This run uses the IHP SG13G2 PDK with a modified .lib file. The gates' delay, capacitance and power values were changed, so the results differ from those of the original IHP SG13G2. The other PDK files (.lef, .gds, wire RC) are unchanged.

<file path="config.mk">
export PLATFORM = ihp-sg13g2
export DESIGN_NAME = fwft_out_reg
export DESIGN_NICKNAME = d
export VERILOG_FILES = /design/src/rtl/tlu_trigger_seq_checker_fwft_out_reg.sv
export SDC_FILE = /design/constraint.sdc
export NUM_CORES = 1
export LEC_CHECK = 0
export BUFFER_PORTS_ARGS = -buffer_cell sg13g2_buf_2
export CORE_MARGIN = 20
export CORE_UTILIZATION = 46
export DETAILED_ROUTE_END_ITERATION = 8
export GPL_TIMING_DRIVEN = 0
export HOLD_SLACK_MARGIN = 0.03
export LIB_FILES = /design/modified/sg13g2_stdcell_typ_1p20V_25C.lib
export PLACE_DENSITY = 0.81
export SLEW_MARGIN = 40
export SYNTH_ARGS = -nofsm -noshare
export SYNTH_HDL_FRONTEND = slang
export SYNTH_SLANG_ARGS = --single-unit
export TNS_END_PERCENT = 10
</file>
<file path="constraint.sdc">
create_clock -name clk_i -period 1.3 [get_ports clk_i]
set_clock_uncertainty 0.15 [all_clocks]
set_input_delay 0.26 -clock clk_i [delete_from_list [all_inputs] [get_ports clk_i]]
set_output_delay 0.26 -clock clk_i [all_outputs]
set_load 0.01 [all_outputs]
</file>
<file path="src/rtl/tlu_trigger_seq_checker_fwft_out_reg.sv">
// Single-entry first-word-fall-through output register: holds one word and
// accepts a new one whenever it is empty or being popped in the same cycle.
module fwft_out_reg #(
  parameter int WIDTH = 32
) (
  input  logic             clk_i,
  input  logic             rst_i,
  input  logic             load_req_i,
  input  logic [WIDTH-1:0] load_data_i,
  input  logic             out_read_i,
  output logic             load_en_o,
  output logic             out_valid_o,
  output logic [WIDTH-1:0] out_data_o
);

  logic             valid_q;
  logic [WIDTH-1:0] data_q;

  // A pop while empty is harmless: load_en is already high from !valid_q.
  assign load_en_o   = !valid_q | out_read_i;
  assign out_valid_o = valid_q;
  assign out_data_o  = data_q;

  // NOTE: clocked state uses non-blocking assignments so every flop samples pre-edge values.
  always_ff @(posedge clk_i or posedge rst_i) begin
    if (rst_i) begin
      valid_q <= 1'b0;
      data_q  <= '0;
    end else if (load_en_o) begin
      valid_q <= load_req_i;
      if (load_req_i) begin
        data_q <= load_data_i;
      end
    end
  end

endmodule

</file>
<file path="ihp-sg13g2_excerpts/config.mk">
# Some lines of ihp-sg13g2/config.mk
# A value set with ?= is a default, which the design's own settings replace.
export DONT_USE_CELLS += \
sg13g2_lgcp_1 \
sg13g2_sighold \
sg13g2_slgcp_1 \
sg13g2_dfrbp_2
export IO_PLACER_V ?= Metal2
export IO_PLACER_H ?= Metal3
export CORE_MARGIN ?= 17.5
export PLACE_DENSITY ?= 0.65
export MIN_ROUTING_LAYER    ?= Metal2
export MAX_ROUTING_LAYER    ?= Metal5
</file>
<file path="ihp-sg13g2_excerpts/tech.lef">
# Some lines of ihp-sg13g2/lef/sg13g2_tech.lef
LAYER Metal2
  TYPE ROUTING ;
  DIRECTION VERTICAL ;
  PITCH 0.48 ;
  WIDTH 0.20 ;
END Metal2
LAYER Metal3
  TYPE ROUTING ;
  DIRECTION HORIZONTAL ;
  PITCH 0.42 ;
  WIDTH 0.20 ;
END Metal3
LAYER Metal4
  TYPE ROUTING ;
  DIRECTION VERTICAL ;
  PITCH 0.48 ;
  WIDTH 0.20 ;
END Metal4
LAYER Metal5
  TYPE ROUTING ;
  DIRECTION HORIZONTAL ;
  PITCH 0.42 ;
  WIDTH 0.20 ;
END Metal5
# Some lines of ihp-sg13g2/lef/sg13g2_stdcell.lef
SITE CoreSite
  CLASS CORE ;
  SIZE 0.48 BY 3.78 ;
END CoreSite
</file>
<file path="ihp-sg13g2_excerpts/setRC.tcl">
# Some lines of ihp-sg13g2/setRC.tcl
# kohm/um and pF/um, for estimates until the routed wires are extracted.
set_layer_rc -layer Metal2 -resistance 2.53519E-03 -capacitance 1.69121E-04
set_layer_rc -layer Metal3 -resistance 1.54329E-03 -capacitance 1.82832E-04
set_layer_rc -layer Metal4 -resistance 6.31424E-04 -capacitance 1.66454E-04
set_layer_rc -layer Metal5 -resistance 6.84051E-04 -capacitance 8.57431E-05
set_wire_rc -signal -resistance 2.07259E-03 -capacitance 1.73072E-04
set_wire_rc -clock -resistance 2.48603E-03 -capacitance 1.44812E-04
</file>
<file path="ihp-sg13g2_excerpts/modified/cells.lib">
/* modified .lib (not the original values) */
/* An excerpt, not the whole library; the values are the modified ones that the flow read. Cells:
   for some kinds of gate, the type with the most instances after synthesis (run 1). It also covers
   part of the worst setup path after layout (run 1). Some of that path's arcs have their delay
   table, with only the index points near the path's slews and loads. Where several tables fit an
   arc's edges, the slowest sets its delay; tables that set no delay on this path are left out.
   Further tables are examples, with their first few index points only. Other cells, attributes and
   tables are omitted. */
/* /design/modified/sg13g2_stdcell_typ_1p20V_25C.lib (modified) */
library (sg13g2_stdcell_typ_1p20V_25C) {
  delay_model : table_lookup;
  capacitive_load_unit (1,pf);
  leakage_power_unit : "1pW";
  time_unit : "1ns";
  voltage_unit : "1V";
  input_threshold_pct_fall : 50;
  input_threshold_pct_rise : 50;
  nom_voltage : 1.2;
  output_threshold_pct_fall : 50;
  output_threshold_pct_rise : 50;
  slew_lower_threshold_pct_fall : 20;
  slew_lower_threshold_pct_rise : 20;
  slew_upper_threshold_pct_fall : 80;
  slew_upper_threshold_pct_rise : 80;
  power_lut_template (POWER_7x7ds1) {
    variable_1 : input_transition_time;
    variable_2 : total_output_net_capacitance;
  }
  lu_table_template (TIMING_DELAY_7x7ds1) {
    variable_1 : input_net_transition;
    variable_2 : total_output_net_capacitance;
  }
  power_lut_template (passive_POWER_7x1ds1) {
    variable_1 : input_transition_time;
  }
  cell (sg13g2_buf_1) {
    area : 7.2576;
    pin (X) {
      direction : "output";
      function : "A";
      timing () {
        related_pin : "A";
        timing_sense : positive_unate;
        timing_type : combinational;
        cell_rise (TIMING_DELAY_7x7ds1) {
          index_1 ("0.0186, 0.0966, 0.174");
          index_2 ("0.0234, 0.039, 0.0648");
          values ( \
            "0.0957114, 0.13188, 0.19158", \
            "0.123859, 0.160086, 0.219693", \
            "0.141747, 0.177905, 0.237612" \
          );
        }
      }
    }
    pin (A) {
      direction : "input";
      capacitance : 0.00239919;
    }
  }
  cell (sg13g2_buf_8) {
    area : 23.5872;
    cell_leakage_power : 457.175;
    pin (X) {
      direction : "output";
      function : "A";
      timing () {
        related_pin : "A";
        timing_sense : positive_unate;
        timing_type : combinational;
        cell_rise (TIMING_DELAY_7x7ds1) {
          index_1 ("0.0186, 0.0966");
          index_2 ("0.001, 0.1872");
          values ( \
            "0.0463724, 0.10683", \
            "0.0777532, 0.139187" \
          );
        }
      }
      internal_power () {
        related_pin : "A";
        rise_power (POWER_7x7ds1) {
          index_1 ("0.0186, 0.0966, 0.174");
          index_2 ("0.001, 0.1872, 0.312");
          values ( \
            "0.0442872, 0.0493523, 0.0496085", \
            "0.0434148, 0.0469196, 0.0481315", \
            "0.04396, 0.0461861, 0.0464628" \
          );
        }
      }
    }
    pin (A) {
      direction : "input";
      capacitance : 0.00907973;
    }
  }
  cell (sg13g2_dfrbpq_1) {
    area : 48.9888;
    cell_leakage_power : 306.31;
    pin (Q) {
      direction : "output";
      function : "IQ";
      timing () {
        related_pin : "CLK";
        timing_sense : non_unate;
        timing_type : rising_edge;
        cell_rise (TIMING_DELAY_7x7ds1) {
          index_1 ("0.0186, 0.0966, 0.174");
          index_2 ("0.001, 0.0234");
          values ( \
            "0.129739, 0.183891", \
            "0.160923, 0.215553", \
            "0.182228, 0.236757" \
          );
        }
      }
    }
    pin (CLK) {
      direction : "input";
      capacitance : 0.00238192;
      internal_power () {
        rise_power (passive_POWER_7x1ds1) {
          index_1 ("0.0186, 0.0966");
          values ( \
            "0.00894791, 0.00863501" \
          );
        }
      }
    }
    pin (D) {
      direction : "input";
      capacitance : 0.00122087;
    }
    pin (RESET_B) {
      direction : "input";
      capacitance : 0.00437453;
    }
    ff (IQ,IQN) {
      clear : "RESET_B'";
      clocked_on : "CLK";
      next_state : "D";
    }
  }
  cell (sg13g2_inv_1) {
    area : 5.4432;
    cell_leakage_power : 29.6115;
    pin (Y) {
      direction : "output";
      function : "!(A)";
      timing () {
        related_pin : "A";
        timing_sense : negative_unate;
        timing_type : combinational;
        cell_rise (TIMING_DELAY_7x7ds1) {
          index_1 ("0.0186, 0.0966, 0.174");
          index_2 ("0.001, 0.0234");
          values ( \
            "0.0232381, 0.0959335", \
            "0.0450117, 0.143938", \
            "0.055889, 0.181964" \
          );
        }
      }
    }
    pin (A) {
      direction : "input";
      capacitance : 0.00275275;
    }
  }
  cell (sg13g2_mux2_1) {
    area : 18.144;
    cell_leakage_power : 152.73;
    pin (X) {
      direction : "output";
      function : "(!S*A0)+(S*A1)";
      timing () {
        related_pin : "S";
        timing_sense : negative_unate;
        timing_type : combinational;
        when : "(A0 * !A1)";
        cell_fall (TIMING_DELAY_7x7ds1) {
          index_1 ("0.174, 0.3294");
          index_2 ("0.001, 0.0234, 0.039");
          values ( \
            "0.197131, 0.264336, 0.301462", \
            "0.228258, 0.295558, 0.332582" \
          );
        }
      }
      internal_power () {
        related_pin : "S";
        rise_power (POWER_7x7ds1) {
          index_1 ("0.0186, 0.0966, 0.174");
          index_2 ("0.001, 0.0234, 0.039");
          values ( \
            "0.011709, 0.0122, 0.0122355", \
            "0.0115912, 0.0120573, 0.0121326", \
            "0.011551, 0.0119257, 0.0120052" \
          );
        }
      }
    }
    pin (A0) {
      direction : "input";
      capacitance : 0.00239127;
    }
    pin (A1) {
      direction : "input";
      capacitance : 0.00248076;
    }
    pin (S) {
      direction : "input";
      capacitance : 0.00434327;
    }
  }
  cell (sg13g2_nand2_2) {
    area : 10.8864;
    pin (Y) {
      direction : "output";
      function : "!(A*B)";
      timing () {
        related_pin : "B";
        timing_sense : negative_unate;
        timing_type : combinational;
        cell_rise (TIMING_DELAY_7x7ds1) {
          index_1 ("0.0186, 0.0966");
          index_2 ("0.001, 0.0468");
          values ( \
            "0.0172289, 0.0632273", \
            "0.0341409, 0.0934528" \
          );
        }
      }
    }
    pin (A) {
      direction : "input";
      capacitance : 0.0062067;
    }
    pin (B) {
      direction : "input";
      capacitance : 0.00634157;
    }
  }
  cell (sg13g2_nand2b_2) {
    area : 14.5152;
    cell_leakage_power : 118.52;
    pin (Y) {
      direction : "output";
      function : "!(!A_N*B)";
      timing () {
        related_pin : "B";
        timing_sense : negative_unate;
        timing_type : combinational;
        cell_fall (TIMING_DELAY_7x7ds1) {
          index_1 ("0.0186, 0.0966, 0.174");
          index_2 ("0.001, 0.0468");
          values ( \
            "0.0192475, 0.0903672", \
            "0.0339839, 0.119263", \
            "0.0421704, 0.144378" \
          );
        }
      }
    }
    pin (A_N) {
      direction : "input";
      capacitance : 0.00244164;
    }
    pin (B) {
      direction : "input";
      capacitance : 0.00623338;
    }
  }
}
</file>
# results with the modified .lib
=== Word level (Yosys, flattened, before mapping) ===
Cells that the tools add are included.

* Reductions and logical operators: 2
* Bitwise operators: 1

{| class="wikitable"
|+ Operators with widths
! cell !! count
|-
| 2-bit AND reduction || 1
|-
| 1-bit logical NOT || 1
|-
| 1-bit bitwise OR || 1
|}

* Output and inout port bits: 34
* Bits of input ports: 36
* Register bits: 33
* Word-level logic and storage cells: 5

=== Longest topological paths before layout ===
Gate-level depths: netlist (run 1).

* Depth after elaboration: 3
* Depth in mapped cells: 4
* Depth with buffers taken out: 3

=== Worst setup path after synthesis (run 1) ===
Ideal clock, no wire load.

* Path kind: input to register
* Start point: in out_read_i
* End point: reg data_q[0], in the netlist out_data_o[0]
* Arrival time: 632 ps
* Stages on the path: 4
* Path buffers: 1
* Library setup time: 101 ps
* Path slack: 417 ps
* Required time: 1,049 ps
* Cell sequence: nand2b_2 > nand2_2 > buf_8 > mux2_1

* Cells in the longest elaborated chain, start to end: 2

{| class="wikitable"
|+ RTL lines
! what !! line !! text
|-
| start, declared || 10 || <nowiki>input logic out_read_i,</nowiki>
|-
| 1-bit bitwise OR || 20 || <nowiki>assign load_en_o = !valid_q | out_read_i;</nowiki>
|-
| 2-bit AND reduction (no source line) || n/a ||
|-
| end signal, assigned || 32 || <nowiki>data_q <= load_data_i;</nowiki>
|-
| end, declared || 17 || <nowiki>logic [WIDTH-1:0] data_q;</nowiki>
|}

Every way passes these cells.
A chain may end at the register's enable or synchronous reset.

=== Worst setup path in the final report (run 1) ===
* Start point: reg valid_q, in the netlist out_valid_o
* End point: reg data_q[21], in the netlist out_data_o[21]

* Cells in the longest elaborated chain, start to end: 3

{| class="wikitable"
|+ RTL lines
! what !! line !! text
|-
| start, declared || 16 || <nowiki>logic valid_q;</nowiki>
|-
| start signal, assigned || 30 || <nowiki>valid_q <= load_req_i;</nowiki>
|-
| 1-bit logical NOT || 20 ||
|-
| 1-bit bitwise OR || 20 ||
|-
| 2-bit AND reduction (no source line) || n/a ||
|}

Every way passes these cells.

=== Use of the excerpt's cells after synthesis (run 1) ===
{| class="wikitable"
|+ Cells by type
! library cell !! count !! area (um^2)
|-
| dfrbpq_1 || 33 || 1,616.6
|-
| mux2_1 || 30 || 544.3
|-
| buf_8 || 3 || 70.8
|-
| nand2b_2 || 1 || 14.5
|-
| nand2_2 || 1 || 10.9
|-
| inv_1 || 1 || 5.4
|-
| other types (2) || 3 || 49.0
|-
| all cells || 72 || 2,311.5
|}

=== Worst setup path after layout (run 1), arc by arc ===
Extracted parasitics: loads include the wires, and delays are computed at the effective capacitance, not at the whole load.

* Path kind: register to register
* Launch clock arrival: 0.1724 ns

{| class="wikitable"
|+ Arc by arc
! library cell !! pins !! edge in and out !! wire delay to the input (ns) !! slew at the input (ns) !! fanout !! output load (pF) !! arc delay (ns) !! output arrival (ns)
|-
| dfrbpq_1 || CLK to Q || rise to rise || 0.0000 || 0.0316 || 2 || 0.0138 || 0.1657 || 0.3381
|-
| nand2b_2 || B to Y || rise to fall || 0.0002 || 0.0535 || 3 || 0.0164 || 0.0518 || 0.3901
|-
| nand2_2 || B to Y || fall to rise || 0.0002 || 0.0449 || 5 || 0.0410 || 0.0667 || 0.4570
|-
| buf_8 || A to X || rise to rise || 0.0003 || 0.0681 || 3 || 0.0157 || 0.0711 || 0.5284
|-
| buf_1 || A to X || rise to rise || 0.0001 || 0.0195 || 8 || 0.0508 || 0.1592 || 0.6876
|-
| mux2_1 || S to X || rise to fall || 0.0008 || 0.1756 || 1 || 0.0041 || 0.2067 || 0.8952
|}

* Arrival time: 0.8952 ns
* Required time: 1.2258 ns
* Path slack: 0.3306 ns

# results with the modified .lib
==> results.yml, run 1 <==
critical_path:
  cpPeakStageDelay_ns: 0.21
  crit_family: "buffers and inverters"
  critPathSlowestCell: "mux2_1"
  worstPathArrival_ns: 0.90
  r2r_slack_ns: 0.33
  required_ns: 1.23
  cp-end-kind: "flop"
  worstSetupPathType: "flop to flop"
  r2r_start: "out_valid_o"
  cp_max_fo: 8
  crit_chain: "nand2b_2 > nand2_2 > buf_8 > buf_1 > mux2_1"
  crit_buf_inv: 2
  rr_endpoint: "out_data_o[21]"
  r2r_cells: 5
  crit_path_start_kind: "flop"
floorplan:
  die_h_um: 111
  nWellTaps: 0
  dieArea_sq_um: 12300
  num_rows: 18
  initial_utilization_pct: 48.1
  ioPinCount: 70
  fp.dieW_um: 111
  core-area_sq_um: 4800
grt:
  track_usage_pct: 5.94
  grt_pass1_vias: 972
  antenna_found_initial: 0
  grt_max_degree: 9
  grt_pass1_wl_mm: 7.48
  gr-total-overflow: 0
timing:
  drv_fanout: 0
  setup_ws_ns: 0.331
  final.min_clock_period_ns: 0.969
  slew_violations: 0
  slew_headroom_pct: 93.0
  timing.fmax_mhz: 1030
  worstMarginPinSlew_ns: 0.176
  fin_crit_sh_pct: 74.6
  rsz0062_at_grt: "no"
  setup_viol: 0
  final_hold_viol_count: 0
final_layout:
  layoutNonFillerInstCount: 165
  nFillCells: 232
  final_cell_mix: "69 x buf_2, 33 x dfrbpq_1, 30 x mux2_1"
  nets: 196
  layout.area.seq_sq_um: 1620
  multi_input_area_sq_um: 619
  syn2layout_area_growth_pct: 37.4
  layout_commonest_cell: "buf_2"
  drive_gt1_share_pct: 51.5
  finish.instance_area_sq_um: 3180
  n_antenna_cell: 0
pwr:
  power_density_nw_per_um2: 714
  irDropWorstVdd_mv: 7.47
  leakage_nw: 94.2
routing:
  drt_iter0_markers: 28
  viasPerCell: 5.12
  drt-metal2-wl_mm: 3.06
  firstDrtPassIters: 3
  postRouteAntennaNets: 0
  dr_wl_metal4_um: 7
  num_vias: 844
  drc: 0
  totalWireLength_mm: 5.05
  wire_per_inst_um: 30.6
  route.metal3.wl_mm: 1.98
logic_synthesis:
  yosys_warnings: 1
  yosys.area.top_type: "dfrbpq_1"
  syn_area_per_cell_sq_um: 32.1
  yosysSeqAreaShare_pct: 69.9
  synthTopCellsByArea: "dfrbpq_1 70%, mux2_1 24%, buf_8 3.1%, mux2_2 1.7%, nand2b_2 0.63%"
  synthCells: 72
  syn_nets: 108
  ys_ff_latch: 33
  yosys.area.top_type_share_pct: 69.9
  synth_cell_types: 8
  synth_area_sq_um: 2310
placed_design:
  portBuffers: 69
  postPlaceCellArea_sq_um: 3000
  gp_congestion: 0.550
  hpwl_mm: 4.18
  post-place-ws_ns: 0.146
  dp_cells: 149
clock_network:
  numCtsBuffers: 9
  clk_latency_ns: 0.17
  clk_pin_slew_ns: 0.03
  ctsResizeCount: 0
  cts_tree: "built"
  cts.sinks: 33
  cts_root_buf: "buf_4"
  h-tree-depth: 3
  cts_setup_buffers: 0
  clockBufferDepth: 2
  hold_buffers: 0
status:
  status: "complete, no violations"
worst_hold_path:
  min_from: "load_req_i"
  min_to: "out_valid_o"
  min_path_type: "input port to flop"
  hold_depth: 2
run:
  drv_cap: 0
cells in the mapped netlist:
library cell / n
buf_8: 3
inv_1: 1
nand2b_2: 1
nand2_2: 1
mux2_2: 2
mux2_1: 30
nand2b_1: 1
dfrbpq_1: 33
stage by stage:
stage	hold slack, ns	total power [W]	TNS (ns)	util, %
6_report	0.0751	0.00227	0	66.2
5_1_grt	0.0670	0.00235	0	66.2
4_1_cts	0.0741	0.00229	0	66.2
3_5_place_dp	0.0984	0.00167	0	62.4
3_3_place_gp	0.0892	0.00166	-1.54	61.2
2_1_floorplan	0.105	0.00147	0	-
registers in the layout, summed over array words and instances, names as in the netlist:
register / count
out_data_o: 32
out_valid_o: 1
per-layer routing:
| metal | vias up | GRT usage, % | share of wire [%] |
|---|---|---|---|
| Metal2 | 380 | 16.8 | 61 |
| Metal3 | 3 | 8.15 | 39 |
| Metal1 | 461 | - | - |
| Metal4 | 0 | 0 | 0.14 |
| Metal5 | - | 0 | 0 |
cell families after synthesis:
group	synth area share, %
DFF	69.9
muxes	25.3
and+or+nand+nor	1.49
buffers and inverters	3.30
final cells by class:
cell class	count	area share, %
Timing Repair Buffer	77	21.5
Inverter	1	0.171
Sequential cell	33	50.9
Buffer	3	2.23
Clock buffer	16	5.71
Multi-Input combinational cell	35	19.5
power by group:
group | total [W] | switching, W | internal [W]
Sequential | 0.00128 | 0.0000458 | 0.00124
Clock | 0.000608 | 0.000232 | 0.000377
Combinational | 0.000377 | 0.000130 | 0.000247
worst max path at each step:
stage               slack, ns             end  cells after the start         from
floorplan                0.18   out_data_o[0]                      1        rst_i
global placement        -0.05   out_data_o[3]                      2        rst_i
detailed placement       0.15  out_data_o[15]                      6   out_read_i
CTS                      0.32  out_data_o[21]                      5  out_valid_o
global route             0.26  out_data_o[21]                      5  out_valid_o
finish                   0.33  out_data_o[21]                      5  out_valid_o
worst register-to-register path, stage delays in order (launching register included):
cell      delay [ns]
dfrbpq_1        0.17
nand2b_2        0.05
nand2_2         0.07
buf_8           0.07
buf_1           0.16
mux2_1          0.21
No activity file was read; power rests on OpenSTA's default activity.
==> run 2, diff against run 1 <==
--- a/config.mk
+++ b/config.mk
@@ -5,14 +5,15 @@
 export SDC_FILE = /design/constraint.sdc
 export NUM_CORES = 1
 export LEC_CHECK = 0
+export ABC_AREA = 1
 export BUFFER_PORTS_ARGS = -buffer_cell sg13g2_buf_2
 export CORE_MARGIN = 20
-export CORE_UTILIZATION = 46
+export CORE_UTILIZATION = 44
 export DETAILED_ROUTE_END_ITERATION = 8
 export GPL_TIMING_DRIVEN = 0
 export HOLD_SLACK_MARGIN = 0.03
 export LIB_FILES = /design/modified/sg13g2_stdcell_typ_1p20V_25C.lib
-export PLACE_DENSITY = 0.81
+export PLACE_DENSITY = 0.77
 export SLEW_MARGIN = 40
 export SYNTH_ARGS = -nofsm -noshare
 export SYNTH_HDL_FRONTEND = slang
==> constraint.sdc (replaced) <==
create_clock -name clk_i -period 0.86 [get_ports clk_i]
set_clock_uncertainty 0.15 [all_clocks]
set_input_delay 0.172 -clock clk_i [delete_from_list [all_inputs] [get_ports clk_i]]
set_output_delay 0.172 -clock clk_i [all_outputs]
set_load 0.01 [all_outputs]
# results with the modified .lib
==> run 2 against run 1 <==
Against the previous run: final area is 37% higher; flip-flop and latch count stayed put; total power increased by 62%; highest routed layer unchanged; die area increased by 16%; clock power rose by 52%; non-clock buffer count increased by 53; the run now ends with setup timing unresolved; critical path depth down 2; worst hold slack lost 0.021 ns.
==> results.yml, run 2 <==
logic_synthesis:
  syn_nets: 180
  synth_area_sq_um: 2770
  synthMostInstantiatedCell: "nand2_2"
  synthCells: 144
  yosys.area.top_type: "dfrbpq_1"
  ys_ff_latch: 33
  yosys_warnings: 1
  synthTopCellsByArea: "dfrbpq_1 58%, nand2_2 24%, nand3_1 10%, buf_8 2.6%, buf_2 2.0%"
  yosys.area.top_type_share_pct: 58.4
  synth_common_cells: "60 x nand2_2, 33 x dfrbpq_1, 32 x nand3_1"
  synth_top_flop_cell: "dfrbpq_1"
  yosysSeqAreaShare_pct: 58.4
  syn_area_per_cell_sq_um: 19.2
  synth_cell_types: 9
floorplan:
  core-area_sq_um: 5950
  nWellTaps: 0
  fp.dieW_um: 119
  die_h_um: 119
  ioPinCount: 70
  initial_utilization_pct: 46.5
  dieArea_sq_um: 14200
  num_rows: 20
critical_path:
  r2r_cells: 7
  crit_path_start_kind: "flop"
  cp_max_fo: 7
  cp-end-kind: "primary output"
  worstSetupPathType: "flop to primary output"
  worstPathArrival_ns: 0.55
  required_ns: 0.54
grt:
  grt_max_degree: 9
  track_usage_pct: 7.45
  antenna_found_initial: 0
  grt_pass1_vias: 1521
  gr-total-overflow: 0
  grt_pass1_wl_mm: 11.0
worst_hold_path:
  min_path_type: "input port to flop"
  hold_depth: 4
final_layout:
  layoutNonFillerInstCount: 283
  nets: 314
  final_core_util_pct: 73.1
  final_cell_mix: "76 x buf_2, 60 x nand2_2, 33 x dlygate4sd3_1"
  layout_commonest_cell: "buf_2"
  syn2layout_area_growth_pct: 57.3
  n_antenna_cell: 0
  drive_gt1_share_pct: 55.5
  largest_reg_flops: 32
clock_network:
  clk_pin_slew_ns: 0.03
  numCtsBuffers: 9
  clockBufferDepth: 2
  h-tree-depth: 3
  clk_latency_ns: 0.17
  cts_tree: "built"
  cts_root_buf: "buf_4"
  cts.sinks: 33
status:
  violations: "setup timing"
  status: "complete, but fails checks"
timing:
  final_hold_viol_count: 0
  slew_violations: 0
  final.min_clock_period_ns: 0.875
  timing.fmax_mhz: 1140
  drv_fanout: 0
  worstMarginPinSlew_ns: 0.184
  setup_viol: 1
  rsz0062_at_grt: "yes"
  hold_ws_ns: 0.0544
  finalSetupTns_ns: -0.0151
  slew_headroom_pct: 92.7
  fin_crit_sh_pct: 102
  setup_ws_ns: -0.0151
routing:
  firstDrtPassIters: 4
  wire_per_inst_um: 25.8
  postRouteAntennaNets: 0
  totalWireLength_mm: 7.29
  route.metal3.wl_mm: 2.84
  drc: 0
  dr_wl_metal4_um: 219
  drt_iter0_markers: 122
  num_vias: 1418
  drt-metal2-wl_mm: 4.23
  viasPerCell: 5.01
pwr:
  leakage_nw: 104
  irDropWorstVdd_mv: 6.74
  power_density_nw_per_um2: 846
placed_design:
  hpwl_mm: 4.96
  gp_congestion: 0.550
  dp_cells: 226
  portBuffers: 68
  post-place-ws_ns: -0.211
run:
  drv_cap: 0
-- run 2: changes by cell type in the layout (fill, tap and decap cells not counted), sizes merged --
| cell | change |
|---|---|
| nand2 | +66 |
| dlygate4sd3 | +33 |
| mux2 | -32 |
| nand3 | +32 |
| buf | +20 |
| nand2b | -2 |
| inv | +1 |
-- run 2: power by group --
group	internal (W)	switching, W
sequential	0.00188	0.0000914
combinational	0.000443	0.000346
clock	0.000569	0.000356
total	0.00289	0.000793
-- run 2: layer usage --
metal	GRT usage, %	part of all wire [%]
Metal2	20.8	58
Metal3	10.4	39
Metal5	0	0
Metal4	0	3.0
-- run 2: worst paths after layout --
check                              startpoint  slack, ns             end
worst min-delay path               load_req_i       0.05  out_data_o[10]
worst max register to register    out_valid_o       0.03  out_data_o[25]
worst max-delay path              out_valid_o      -0.02       load_en_o
worst min register to register  out_data_o[8]       0.07   out_data_o[8]
min in group asynchronous               rst_i       0.14   out_data_o[5]
max in group asynchronous               rst_i       0.05  out_data_o[15]
-- run 2: timing repair --
| item | in CTS | in global routing |
|---|---|---|
| setup endpoints to repair | 33 | 24 |
| hold buffers | 33 | 0 |
| endpoints found under the hold margin | 32 | 0 |
| resized for setup | 11 | 5 |
| setup buffers | 5 | 3 |
| pin swaps | 1 | 1 |
-- run 2: cell families (layout without fill, tap and decap cells) --
| group | after synthesis | after routing | synth area share (%) |
|---|---|---|---|
| flops | 33 | 33 | 58.4 |
| simple gates | 99 | 99 | 35.9 |
| buf+inv | 12 | 151 | 5.64 |
-- run 2: worst max-delay path, cell delays in order, from the launching register on --
cell and delay (ns):
dfrbpq_2 0.16, nand2_2 0.08, buf_8 0.08, buf_8 0.06
-- run 2: final cells by class --
class / instances / area, sq um
clock buffers: 16 / 181
inverters: 2 / 18.1
repair buffers: 123 / 1390
plain buffers: 10 / 154
flip-flops and latches: 33 / 1620
multi-input cells: 99 / 994
fillers: 255 / 1600
-- run 2: through the flow --
step | area, sq um | power [W]
final | 4350 | 0.00368
after global routing | 4350 | 0.00385
after CTS | 4310 | 0.00367
after detailed placement | 3490 | 0.00259
after global placement | 3390 | 0.00256
after floorplan | 2770 | 0.00226
==> run 3, diff against run 2 <==
--- a/config.mk
+++ b/config.mk
@@ -8,12 +8,12 @@
 export ABC_AREA = 1
 export BUFFER_PORTS_ARGS = -buffer_cell sg13g2_buf_2
 export CORE_MARGIN = 20
-export CORE_UTILIZATION = 44
+export CORE_UTILIZATION = 35
 export DETAILED_ROUTE_END_ITERATION = 8
 export GPL_TIMING_DRIVEN = 0
 export HOLD_SLACK_MARGIN = 0.03
 export LIB_FILES = /design/modified/sg13g2_stdcell_typ_1p20V_25C.lib
-export PLACE_DENSITY = 0.77
+export REMOVE_ABC_BUFFERS = 1
 export SLEW_MARGIN = 40
 export SYNTH_ARGS = -nofsm -noshare
 export SYNTH_HDL_FRONTEND = slang
# results with the modified .lib
==> run 3 against run 2 <==
Against the previous run: first-iteration DRC count decreased by 60%; via count is 4.1% lower; critical endpoint unchanged; sequential power about the same; the flow now finishes without violations; global-route usage shrank 1.2 points; flip-flop and latch count unchanged; final area decreased by 2.0%.
==> results.yml, run 3 (synthesis gave the netlist of run 2 again) <==
timing:
  hold_ws_ns: 0.0752
  final.min_clock_period_ns: 0.853
  slew_violations: 0
  rsz0062_at_grt: "yes"
  slew_headroom_pct: 93.8
  setup_viol: 0
  drv_fanout: 0
  timing.fmax_mhz: 1170
  worstMarginPinSlew_ns: 0.155
  final_hold_viol_count: 0
  fin_crit_sh_pct: 99.2
worst_hold_path:
  min_path_type: "flop to flop"
routing:
  drt_iter0_markers: 49
  viasPerCell: 4.98
  drc: 0
  wire_per_inst_um: 26.0
  postRouteAntennaNets: 0
  num_vias: 1360
  firstDrtPassIters: 4
  totalWireLength_mm: 7.09
pwr:
  comb_power_share_pct: 20.6
  netSwitchingFraction_pct: 21.4
  clkPwrFrac_pct: 25.5
  power.net_switching_w: 0.000780
  leakage_nw: 173
  pwr-share-seq_pct: 53.9
  power_density_nw_per_um2: 856
  irDropWorstVdd_mv: 6.27
  intPower_w: 0.00287
status:
  status: "complete, no violations"
grt:
  grt_max_degree: 9
  gr-total-overflow: 0
  metal2_usage_pct: 15.9
  track_usage_pct: 6.26
  grt_pass1_wl_mm: 10.9
  antenna_found_initial: 0
  grt_pass1_vias: 1522
  grt_use_metal4_pct: 0
  top_usage_layer: "Metal2"
  metal3_usage_pct: 9.87
clock_network:
  cts.sinks: 33
  numCtsBuffers: 9
  h-tree-depth: 3
  cts_tree: "built"
  clk_pin_slew_ns: 0.03
  clockBufferDepth: 2
  clk_latency_ns: 0.18
  cts_root_buf: "buf_4"
final_layout:
  syn2layout_area_growth_pct: 54.1
  nets: 304
  largest_reg_flops: 32
  drive_gt1_share_pct: 56.4
  n_antenna_cell: 0
  layout_commonest_cell: "buf_2"
  final_core_util_pct: 58.1
  layout.area.seq_sq_um: 1620
  nFillCells: 402
  multi_input_area_sq_um: 994
  final_cell_mix: "75 x buf_2, 60 x nand2_2, 33 x dlygate4sd3_1"
floorplan:
  initial_utilization_pct: 37.7
  core-area_sq_um: 7340
  die_h_um: 129
  num_rows: 22
  nWellTaps: 0
  ioPinCount: 70
  fp.dieW_um: 129
  dieArea_sq_um: 16600
placed_design:
  hpwl_mm: 5.17
  portBuffers: 69
  gp_congestion: 0.574
run:
  drv_cap: 0
critical_path:
  worstSetupPathType: "flop to primary output"
  cp_max_fo: 8
  required_ns: 0.54
  worstPathArrival_ns: 0.53
  crit_path_start_kind: "flop"
  cp-end-kind: "primary output"
run 3: cell count changes in the layout (fill, tap and decap cells not counted), sizes merged:
cell	before	now
buf	116	106
run 3: routing by layer:
metal	wire (um)	part of all wire, %
Metal2	3960	56
Metal3	3080	44
Metal4	43	0.61
Metal5	0	0
run 3: timing repair:
action	4_1_cts	5_1_grt
endpoints found under the setup margin	50	38
gates resized for setup	20	7
hold endpoints to repair	32	0
setup buffers	3	0
pin swaps	1	0
gates cloned	0	0
hold buffers	33	0
run 3: final timing paths:
path	endpoint	start	slack [ns]	cells past startpoint
max	load_en_o	out_valid_o	0.007	3
min	out_data_o[14]	out_data_o[14]	0.08	2
max reg2reg	out_data_o[2]	out_valid_o	0.03	7
min reg2reg	out_data_o[14]	out_data_o[14]	0.08	2
max in group asynchronous	out_data_o[20]	rst_i	0.08	5
min in group asynchronous	out_data_o[30]	rst_i	0.18	3
run 3: power groups by stage:
| stage | logic [W] | registers [W] | clock network [W] |
|---|---|---|---|
| 2_1_floorplan | 0.000201 | 0.00201 | 0 |
| 3_3_place_gp | 0.000550 | 0.00197 | 0 |
| 3_5_place_dp | 0.000592 | 0.00198 | 0 |
| 4_1_cts | 0.000736 | 0.00197 | 0.000955 |
| 5_1_grt | 0.000819 | 0.00198 | 0.00101 |
| 6_report | 0.000751 | 0.00197 | 0.000930 |
run 3: per-stage QoR:
step	cell area, sq um	total power (W)	worst slack [ns]	TNS (ns)	std cells
floorplan	2630	0.00221	-0.175	-10.91	134
global placement	3250	0.00252	-0.503	-31.10	203
global route	4260	0.00381	-0.0257	-0.0257	273
finish	4260	0.00365	0.00694	0	273
detailed placement	3410	0.00257	-0.572	-19.53	224
CTS	4210	0.00366	0.000290	0	273
run 3: area by class of cell:
cell class / instances / area share (%)
clock buffer: 16 / 4.26
inverter: 2 / 0.383
multi-input combinational: 99 / 23.3
sequential: 33 / 38.0
timing repair buffer: 123 / 34.1
run 3: worst max-delay path, cell delays in order, from the launching register on:
cell and delay [ns]:
dfrbpq_2 0.16, nand2_2 0.05, buf_8 0.08, buf_8 0.06
